--- config.mk ---
export PLATFORM = asap7
export DESIGN_NAME = step_ctrl
export DESIGN_NICKNAME = d
export VERILOG_FILES = /design/src/rtl/step_ctrl.sv
export SDC_FILE = /design/constraint.sdc
export NUM_CORES = 1
export LEC_CHECK = 0
export BUFFER_PORTS_ARGS = -buffer_cell BUFx2_ASAP7_75t_R
export CORE_AREA = 0.8 0.8 11.3 11.5
export CORNER = BC
export CTS_BUF_LIST = BUFx2_ASAP7_75t_R
export DETAILED_ROUTE_END_ITERATION = 7
export DIE_AREA = 0 0 12.1 12.3
export PLACE_DENSITY = 0.63
export SETUP_SLACK_MARGIN = 10.0
export SYNTH_ARGS = -nofsm -noshare
export SYNTH_HDL_FRONTEND = slang
export SYNTH_SLANG_ARGS = --single-unit
export TNS_END_PERCENT = 20
--- constraint.sdc ---
# times in ps, capacitances in fF
create_clock -name clk -period 575 [get_ports clk]
set_clock_uncertainty 10 [all_clocks]
set_input_delay 143.75 -clock clk [delete_from_list [all_inputs] [get_ports clk]]
set_output_delay 143.75 -clock clk [all_outputs]
set_load 1 [all_outputs]
--- src/rtl/step_ctrl.sv ---
// Step controller: debounced single-step button and divided free-run pulse.
// Produces the core clock enable and counts executed steps.
module step_ctrl #(
    parameter int DEBOUNCE_CYCLES = 1_000_000,
    parameter int RUN_DIV         = 50_000_000,
    parameter int CNT_W           = 16
) (
    input  logic             clk,
    input  logic             rst,
    input  logic             btn_raw,
    input  logic             run_mode,
    input  logic             halt,
    output logic             step_en,
    output logic [CNT_W-1:0] step_count,
    output logic             btn_level,
    output logic             running
);

    localparam int CW = (DEBOUNCE_CYCLES > 1) ? $clog2(DEBOUNCE_CYCLES) : 1;
    localparam int DW = $clog2(RUN_DIV);
    localparam logic [CW-1:0] CNT_MAX = CW'(DEBOUNCE_CYCLES - 1);
    localparam logic [DW-1:0] DIV_MAX = DW'(RUN_DIV - 1);

    typedef enum logic [1:0] {
        IDLE,
        PRESS_WAIT,
        PRESSED,
        RELEASE_WAIT
    } state_t;

    logic          btn_m;
    logic          btn_s;
    logic          run_m;
    logic          run_s;
    state_t        state;
    logic [CW-1:0] cnt;
    logic [DW-1:0] div;
    logic          press_evt;
    logic          div_tc;

    always_ff @(posedge clk) begin
        if (rst) begin
            btn_m <= 1'b0;
            btn_s <= 1'b0;
            run_m <= 1'b0;
            run_s <= 1'b0;
        end else begin
            btn_m <= btn_raw;
            btn_s <= btn_m;
            run_m <= run_mode;
            run_s <= run_m;
        end
    end

    assign press_evt = (state == PRESS_WAIT) && btn_s && (cnt == CNT_MAX);
    assign div_tc    = run_s && !halt && (div == DIV_MAX);

    // Press events are dropped in run mode so the two pulse sources never mix.
    always_ff @(posedge clk) begin
        if (rst) begin
            state      <= IDLE;
            cnt        <= '0;
            step_en    <= 1'b0;
            step_count <= '0;
            btn_level  <= 1'b0;
            running    <= 1'b0;
        end else begin
            step_en    <= (press_evt && !run_s) || div_tc;
            step_count <= step_count + CNT_W'(step_en);
            btn_level  <= (state == PRESSED) || (state == RELEASE_WAIT);
            running    <= run_s & ~halt;
            unique case (state)
                IDLE: begin
                    if (btn_s) begin
                        state <= PRESS_WAIT;
                        cnt   <= '0;
                    end
                end
                PRESS_WAIT: begin
                    if (!btn_s) begin
                        state <= IDLE;
                    end else if (cnt == CNT_MAX) begin
                        state <= PRESSED;
                    end else begin
                        cnt <= cnt + 1'b1;
                    end
                end
                PRESSED: begin
                    if (!btn_s) begin
                        state <= RELEASE_WAIT;
                        cnt   <= '0;
                    end
                end
                RELEASE_WAIT: begin
                    if (btn_s) begin
                        state <= PRESSED;
                    end else if (cnt == CNT_MAX) begin
                        state <= IDLE;
                    end else begin
                        cnt <= cnt + 1'b1;
                    end
                end
            endcase
        end
    end

    // Halt freezes the divider phase; leaving run mode restarts it.
    always_ff @(posedge clk) begin
        if (rst) begin
            div <= '0;
        end else if (!run_s) begin
            div <= '0;
        end else if (!halt) begin
            if (div == DIV_MAX) begin
                div <= '0;
            end else begin
                div <= div + 1'b1;
            end
        end
    end

endmodule

==> results.py, run 1 <==
metrics = {
    "timing": {
        "grt_setup_unrepaired": "false",
        "fmax_mhz": 3231,
        "fin_tns_setup_ps": 0,
        "fin_crit_sh": 0.5383,
        "worstMarginPinSlew_ps": 113.4,
        "drv_slew": 0,
        "fin_ws_ps": 265.5,
        "hold_viol": 0,
        "finalSetupViolCount": 0,
        "maxSlewHeadroom": 0.6457,
        "fin_crit_ps": 309.5,
    },
    "routing": {
        "antenna_left": 0,
        "wire_per_inst_microns": 1.657,
        "drt_iter0_drc": 59,
        "totalWireLength_microns": 764,
        "via_per_inst": 6.653,
        "vias": 3067,
        "post-route-drc-count": 0,
        "drt_pass1_iterations": 3,
    },
    "grt": {
        "grtUsageTotal": 0.06453,
        "grt.overflow.total": 0,
        "grt_max_degree": 23,
        "grt_pass1_wl_microns": 1277,
        "grt_pass1_vias": 2939,
    },
    "outcome": {
        "outcome": "complete, no violations",
    },
    "synth": {
        "ys_ff_latch": 71,
        "syn-num-nets": 367,
        "synth_cell_types": 30,
        "ys_seq_area_frac": 0.4275,
        "netlist_area_sq_um": 48.44,
        "synth_area_leaders": "DFFHQNx1 (43%), AND3x1 (5.4%), OR3x1 (4.9%)",
        "syn_area_per_cell_sq_um": 0.1338,
        "synth-main-ff-cell": "DFFHQNx1",
        "synth_top_area_cell": "DFFHQNx1",
        "ys_async_sr_fraction": 0,
        "syn-instance-count": 362,
        "synth_top_cell_area_share": 0.4275,
        "ys_warn_count": 1,
    },
    "clock_tree": {
        "cts_sinks": 71,
        "holdBufCountCts": 0,
        "clock_latency_ps": 48,
        "cts_buffers": 9,
        "clk_path_buf_depth": 2,
        "cts-resized-gates": 0,
        "cts_tree": "built",
        "cts_setup_buffers": 0,
        "clk_pin_slew_worst_paths_ps": 29,
        "h-tree-depth": 3,
        "root_buffer": "BUFx2",
    },
    "setup_path": {
        "critPathCaptureType": "flop",
        "cp-startpoint": "halt",
        "arrival_ps": 338,
        "critical_path_class": "in2reg",
        "r2r_start": "cnt[0]",
        "crit_required_ps": 604,
        "cp_max_fo": 10,
        "startpoint_type": "primary input",
    },
    "power_and_ir_drop": {
        "p_int_w": 0.0002163,
        "powerDensity_nw_per_um2": 5662,
        "power.clock.fraction": 0.347,
        "swShare": 0.2684,
        "share_comb_of_total_power": 0.024,
        "irDropWorstVdd_mv": 3.511,
        "p_switching_w": 0.00007934,
        "p_leak_nw": 31.26,
        "seq_power_share": 0.629,
    },
    "cells_and_area": {
        "layout-drive-gt1-share": 0.2846,
        "nFillCells": 558,
        "final_nets": 383,
        "postLayoutCellArea_sq_um": 52.21,
        "antenna_cells": 0,
        "syn2layout_area_growth_pct": 7.796,
    },
    "floorplan": {
        "initial_core_util": 0.4391,
        "die_w_microns": 12.10,
        "io_pins": 24,
        "rows": 39,
        "die_area_sq_um": 148.8,
        "core_area_sq_um": 110.3,
        "die_h_microns": 12.30,
    },
    "hold_path": {
        "hp-class": "reg2reg",
        "hold_start": "btn_m",
    },
    "placement": {
        "gp_congestion": 0.5391,
        "portBuffers": 23,
        "dpl_cell_area_sq_um": 50.97,
        "dp_hpwl_microns": 535.2,
        "pre_cts_ws_ps": 211.5,
    },
    "run": {
        "max-cap-violations": 0,
    },
}
## metal layers
layer	track usage	up-vias	wire [microns]
M1	-	1291	-
M2	0.1425	1655	330
M3	0.1292	93	379
M4	0.02660	28	36
M5	0.01644	0	17
M6	0	0	0
M7	0	-	0
## area by class of cell
| cell class | count | area [sq um] | share of cell area |
|---|---|---|---|
| Multi-Input combinational cell | 237 | 24.74 | 0.4739 |
| Sequential cell | 71 | 20.70 | 0.3965 |
| Tap cell | 78 | 2.274 | 0.04356 |
| Timing Repair Buffer | 23 | 1.677 | 0.03211 |
| Inverter | 36 | 1.575 | 0.03016 |
| Clock buffer | 9 | 0.6561 | 0.01257 |
| Clock inverter | 7 | 0.5832 | 0.01117 |
## sequential cells by signal, indices dropped and copies added, names as in the netlist
name	flops
div	26
cnt	20
step_count	16
state	2
btn_level	1
btn_m	1
btn_s	1
run_m	1
run_s	1
running	1
step_en	1
## power by group through the flow
stage          Sequential [W]  Clock, W  Combinational, W
4_1_cts              0.000186  0.000105        0.00000729
5_1_grt              0.000186  0.000110        0.00000760
6_report             0.000186  0.000102        0.00000720
3_3_place_gp         0.000193         0        0.00000724
3_5_place_dp         0.000193         0        0.00000728
2_1_floorplan        0.000193         0        0.00000634
## cells by family after synthesis
logic type             after synthesis  synth area share
AND/OR/NAND/NOR                    169            0.3266
buffers and inverters               54           0.06171
AO/OA/AOI/OAI                       51            0.1276
XOR/XNOR                            17           0.05659
flip-flops                          71            0.4275
## final timing paths
path	to	slack (ps)	cells past startpoint
setup / recovery	div[23]	265	6
hold / removal	btn_s	24	1
setup reg to reg	cnt[10]	310	5
hold reg to reg	btn_s	24	1
## critical path, cell delays in order
cell and delay, ps:
BUFx2 16, OR4x1 42, OR4x1 52, OR4x1 40, XOR2x2 28, AND2x4 13
## cells in the mapped netlist, types with 7 or more instances
cell / count
OR2x2: 15
OR5x1: 8
AND2x2: 18
XNOR2x2: 7
OAI21x1: 18
XOR2x2: 9
AND4x1: 9
NAND2x1: 22
AO21x1: 7
NOR2x1: 11
OR3x1: 27
BUFx3: 7
BUFx2: 11
INVx1: 36
AND3x1: 30
OA211x2: 13
OR4x1: 22
DFFHQNx1: 71
## stage by stage
step | hold slack, ps | util | total power (W) | cells
6_report | 24.48 | 0.4733 | 0.0002956 | 461
5_1_grt | 25.64 | 0.4733 | 0.0003038 | 461
4_1_cts | 24.68 | 0.4733 | 0.0002979 | 461
3_5_place_dp | 23.03 | 0.4621 | 0.0002007 | 445
3_3_place_gp | 23.19 | 0.4621 | 0.0002007 | 445
2_1_floorplan | 22.80 | - | 0.0001997 | 362
## layout by cell type (no fill, tap or decap), types with 3 or more instances in the layout
cell type / instances
DFFHQNx1: 71
NOR2x1: 11
INVx1: 36
OA211x2: 13
AOI211x1: 3
AND4x1: 9
XNOR2x2: 7
OA21x2: 3
NAND2x1: 22
AND2x2: 18
XOR2x2: 9
BUFx2: 32
OAI21x1: 18
INVx2: 3
AND3x1: 30
AOI21x1: 3
OR4x1: 22
OR3x1: 27
OR5x1: 8
AO21x1: 7
OR2x2: 15
Power figures use the tool's default switching activity.
==> run 2, diff against run 1 <==
Settings changed: PLACE_DENSITY 0.63 to 0.66.
Clock period 575 ps to 280 ps, I/O delays scaled along.
==> run 2 against run 1 <==
Flip-flop and latch count stayed put. Via count is 2.8% higher. Non-clock buffer count is 10 higher. Critical path type is now reg2reg. Critical endpoint is now cnt[11].
==> results.py, run 2 (synthesis results as in run 1) <==
metrics = {
    "timing": {
        "grt_setup_unrepaired": "false",
        "finalSetupViolCount": 0,
        "fmax_mhz": 4125,
        "fin_crit_ps": 242.4,
        "fin_tns_setup_ps": 0,
        "worstMarginPinSlew_ps": 74.59,
        "hold_viol": 0,
        "fin_crit_sh": 0.8659,
        "fin_ws_ps": 37.55,
        "maxSlewHeadroom": 0.7669,
        "drv_slew": 0,
    },
    "cells_and_area": {
        "max_flop_register": "div",
        "layout-drive-gt1-share": 0.3028,
        "final_cell_mix": "DFFHQNx1 (71), INVx1 (36), BUFx2 (32), AND3x1 (30), OR3x1 (27)",
        "final_nets": 393,
        "antenna_cells": 0,
        "final_common_cell": "DFFHQNx1",
        "largest_reg_flops": 26,
        "syn2layout_area_growth_pct": 10.23,
        "reg_top3": "div (26), cnt (20), step_count (16)",
        "postLayoutCellArea_sq_um": 53.39,
    },
    "routing": {
        "wl_m2_microns": 321,
        "wl_m3_microns": 380,
        "via_per_inst": 6.692,
        "post-route-drc-count": 0,
        "drt_pass1_iterations": 2,
        "wire_per_inst_microns": 1.620,
        "totalWireLength_microns": 763,
        "wl_m4_microns": 40,
        "drt_iter0_drc": 74,
        "antenna_left": 0,
        "vias": 3152,
    },
    "grt": {
        "grt_pass1_vias": 3053,
        "grt_max_degree": 22,
        "grt_util_m3": 0.1342,
        "grt_pass1_wl_microns": 1320,
        "grtUsageTotal": 0.06625,
        "grt.overflow.total": 0,
        "grtUsagem4": 0.02288,
        "busiest_layer": "M2",
        "grt_use_m2": 0.1462,
    },
    "floorplan": {
        "die_w_microns": 12.10,
        "die_area_sq_um": 148.8,
        "die_h_microns": 12.30,
        "core_area_sq_um": 110.3,
        "io_pins": 24,
        "initial_core_util": 0.4391,
        "rows": 39,
    },
    "placement": {
        "dpl_cell_area_sq_um": 51.85,
        "dp_hpwl_microns": 545.6,
        "portBuffers": 23,
        "gp_congestion": 0.5368,
        "pre_cts_ws_ps": 12.17,
    },
    "power_and_ir_drop": {
        "powerDensity_nw_per_um2": 11660,
        "irDropWorstVdd_mv": 7.486,
        "p_leak_nw": 32.66,
        "p_total_w": 0.0006224,
    },
    "clock_tree": {
        "h-tree-depth": 3,
        "cts_tree": "built",
        "root_buffer": "BUFx2",
        "cts_setup_buffers": 0,
        "cts_buffers": 9,
        "cts-resized-gates": 0,
        "clock_latency_ps": 50,
        "cts_sinks": 71,
        "clk_path_buf_depth": 2,
        "holdBufCountCts": 0,
        "clk_pin_slew_worst_paths_ps": 29,
    },
    "setup_path": {
        "crit_required_ps": 310,
        "timing.rr.end": "cnt[11]",
        "cp_max_fo": 7,
        "arrival_ps": 273,
        "ff2ff_path_depth": 6,
        "critical_path_class": "reg2reg",
        "r2r_slack_ps": 38,
        "r2r_start": "cnt[1]",
        "startpoint_type": "flop",
        "cp-startpoint": "cnt[1]",
        "critPathCaptureType": "flop",
        "cp-endpoint": "cnt[11]",
    },
    "hold_path": {
        "hold_start": "run_mode",
        "hp-class": "in2reg",
    },
    "run": {
        "max-cap-violations": 0,
    },
    "outcome": {
        "outcome": "complete, no violations",
    },
}
[run 2: cell types whose count changed in the layout (fill, tap and decap cells not counted), sizes merged]
cell / previous run / this run
INV: 43 / 42
BUF: 32 / 42
CKINVDC: 0 / 1
[run 2: worst min-delay path by stage]
stage | endpoint | slack (ps) | cells after the start
2_1_floorplan | btn_s | 23 | 1
3_3_place_gp | btn_s | 23 | 1
3_5_place_dp | run_s | 23 | 1
4_1_cts | run_m | 20 | 2
5_1_grt | run_m | 18 | 2
6_report | run_m | 22 | 2
[run 2: through the flow]
stage / util / cells / hold WS [ps]
6_report: 0.4840 / 471 / 21.62
5_1_grt: 0.4840 / 471 / 17.57
4_1_cts: 0.4840 / 471 / 20.12
3_5_place_dp: 0.4700 / 455 / 23.25
3_3_place_gp: 0.4700 / 455 / 23.34
2_1_floorplan: - / 362 / 22.80
[run 2: final cells by class]
class                      count  area (sq um)
clock buffer                   9        0.6561
multi-input combinational    237         24.74
fill                         556         56.92
timing repair buffer          33         2.552
clock inverter                 7        0.8894
tap                           78         2.274
sequential                    71         20.70
inverter                      36         1.575
[run 2: power breakdown]
group,leakage (nW),switching (W),total (W),internal (W)
Sequential,11.7,0.00000111,0.000382,0.000381
Combinational,20.0,0.0000104,0.0000157,0.00000528
Clock,0.926,0.000161,0.000225,0.0000637
Total,32.7,0.000173,0.000622,0.000450
[run 2: per-layer routing]
layer | up-vias | part of all wire
M1 | 1311 | -
M7 | - | 0
M5 | 0 | 0.026
M6 | 0 | 0
M4 | 25 | 0.052
M2 | 1708 | 0.42
M3 | 108 | 0.50
[run 2: critical path, stage by stage (launching register included)]
cell	delay [ps]
DFFHQNx1	50
OR4x1	44
OR3x1	36
BUFx3	24
OR5x1	38
OAI21x1	10
OA211x2	21
==> run 3, diff against run 2 <==
Settings changed: PLACE_DENSITY 0.66 to 0.63.
Clock period 280 ps to 250 ps, I/O delays scaled along.
==> run 3 against run 2 <==
Die area did not move. Register-to-register slack worse by 15 ps. Core utilization up 0.29 points. Maximum frequency up 6.6%. Count of clock-buffer cells in the layout unchanged. Final cell count increased by 1.5%. Routed wire length rose by 0.26%. Critical path depth stayed put. Clock power shrank 3%. Global-route usage fell by 0.094 points. Critical endpoint unchanged. Largest cell class unchanged.
==> results.py, run 3 (synthesis results as in run 1) <==
metrics = {
    "outcome": {
        "outcome": "complete, no violations",
    },
    "setup_path": {
        "ff2ff_path_depth": 6,
        "crit_slowest_cell": "DFFHQNx1",
        "critPathCaptureType": "flop",
        "startpoint_type": "flop",
        "path_delay_family": "simple AND/OR/NAND/NOR gates",
        "slowest_delay_ps": 50,
        "crit_required_ps": 279,
        "r2r_start": "cnt[1]",
        "r2r_slack_ps": 23,
        "arrival_ps": 256,
        "timing.rr.end": "cnt[11]",
        "cp.buffers_inverters": 1,
        "cp_cell_sequence": "OR4x1, OR3x1, BUFx3, OR5x1, OAI21x1, OA211x2",
        "cp_max_fo": 7,
        "critical_path_class": "reg2reg",
    },
    "power_and_ir_drop": {
        "share_comb_of_total_power": 0.028,
        "p_leak_nw": 33.69,
        "p_switching_w": 0.0001710,
        "swShare": 0.2572,
        "powerDensity_nw_per_um2": 12380,
        "power.clock.fraction": 0.330,
        "seq_power_share": 0.643,
        "p_int_w": 0.0004938,
        "irDropWorstVdd_mv": 5.927,
    },
    "routing": {
        "via_per_inst": 6.657,
        "wire_per_inst_microns": 1.600,
        "antenna_left": 0,
        "vias": 3182,
        "drt_pass1_iterations": 4,
        "totalWireLength_microns": 765,
        "post-route-drc-count": 0,
        "drt_iter0_drc": 133,
    },
    "timing": {
        "worstMarginPinSlew_ps": 51.88,
        "timing.hold.ws_ps": 15.76,
        "maxSlewHeadroom": 0.8379,
        "fin_tns_setup_ps": 0,
        "fin_ws_ps": 22.52,
        "drv_slew": 0,
        "fin_crit_ps": 227.5,
        "fin_crit_sh": 0.9099,
        "grt_setup_unrepaired": "false",
        "finalSetupViolCount": 0,
        "hold_viol": 0,
        "fmax_mhz": 4396,
    },
    "floorplan": {
        "die_w_microns": 12.10,
        "initial_core_util": 0.4391,
        "die_h_microns": 12.30,
        "rows": 39,
        "die_area_sq_um": 148.8,
        "io_pins": 24,
        "core_area_sq_um": 110.3,
    },
    "grt": {
        "grt_max_degree": 22,
        "grt.overflow.total": 0,
        "grt_pass1_wl_microns": 1301,
        "grtUsageTotal": 0.06531,
        "grt_pass1_vias": 3046,
    },
    "cells_and_area": {
        "max_flop_register": "div",
        "reg_top3": "div (26), cnt (20), step_count (16)",
        "layout-drive-gt1-share": 0.3150,
        "final_common_cell": "DFFHQNx1",
        "final_cell_mix": "DFFHQNx1 (71), INVx1 (36), BUFx2 (32), AND3x1 (30), OR3x1 (27)",
        "final_nets": 400,
        "largest_reg_flops": 26,
        "syn2layout_area_growth_pct": 10.90,
        "instances_no_fill": 478,
        "postLayoutCellArea_sq_um": 53.71,
        "antenna_cells": 0,
    },
    "clock_tree": {
        "clk_pin_slew_worst_paths_ps": 27,
        "clock_latency_ps": 47,
        "h-tree-depth": 3,
        "cts_sinks": 71,
        "cts_tree": "built",
        "holdBufCountCts": 0,
        "root_buffer": "BUFx2",
        "cts_setup_buffers": 0,
        "cts-resized-gates": 0,
        "cts_buffers": 9,
        "clk_path_buf_depth": 2,
    },
    "placement": {
        "pre_cts_ws_ps": 5.140,
        "dp.cells": 462,
        "portBuffers": 23,
        "dp_hpwl_microns": 554.6,
        "gp_congestion": 0.5549,
        "dpl_cell_area_sq_um": 52.58,
    },
    "hold_path": {
        "hold-path-endpoint": "btn_m",
        "hold_start": "btn_raw",
        "hp-class": "in2reg",
        "whs_path_depth": 2,
    },
    "run": {
        "max-cap-violations": 0,
    },
}
==> run 3: cell types whose count changed in the layout (fill, tap and decap cells not counted) <==
| cell | before | now |
|---|---|---|
| INVx4 | 2 | 0 |
| INVx3 | 1 | 2 |
| BUFx6f | 0 | 2 |
| BUFx3 | 10 | 15 |
| INVx5 | 2 | 1 |
| INVx6 | 1 | 0 |
| CKINVDCx5p33 | 1 | 0 |
| INVx2 | 0 | 4 |
==> run 3: power by group through the flow <==
stage | combinational, W | clock [W] | sequential, W
after floorplan | 0.0000146 | 0 | 0.000445
after global placement | 0.0000184 | 0 | 0.000445
after detailed placement | 0.0000185 | 0 | 0.000445
after CTS | 0.0000185 | 0.000225 | 0.000427
after global routing | 0.0000194 | 0.000236 | 0.000428
final | 0.0000183 | 0.000219 | 0.000427
==> run 3: through the flow <==
step | util | power, W
after detailed placement | 0.4766 | 0.0004634
final | 0.4869 | 0.0006648
after global routing | 0.4869 | 0.0006835
after global placement | 0.4766 | 0.0004632
after CTS | 0.4869 | 0.0006708
after floorplan | - | 0.0004593
==> run 3: routing by layer <==
layer | wire (microns) | vias up | GRT usage
M1 | - | 1325 | -
M2 | 329 | 1715 | 0.1438
M3 | 377 | 116 | 0.1360
M4 | 37 | 26 | 0.02208
M5 | 20 | 0 | 0.01532
M6 | 0 | 0 | 0
M7 | 0 | - | 0
==> run 3: final cells by class <==
cell class | instances | area, sq um
Clock buffer | 9 | 0.6561
Timing Repair Buffer | 40 | 3.281
Multi-Input combinational cell | 237 | 24.74
Inverter | 36 | 1.575
Sequential cell | 71 | 20.70
Fill cell | 559 | 56.60
Tap cell | 78 | 2.274
Clock inverter | 7 | 0.4811
==> run 3: worst max path at each step <==
stage	from	to	slack, ps	depth (start not counted)
floorplan	halt	div[23]	6	7
global placement	halt	div[16]	6	7
detailed placement	halt	div[16]	5	7
CTS	cnt[1]	cnt[11]	22	6
global route	cnt[1]	cnt[11]	16	6
finish	cnt[1]	cnt[11]	23	6
==> run 3: worst reg2reg max path, stage by stage, from the launching register on <==
cell,delay [ps]
DFFHQNx1,50
OR4x1,32
OR3x1,35
BUFx3,25
OR5x1,39
OAI21x1,10
OA211x2,20
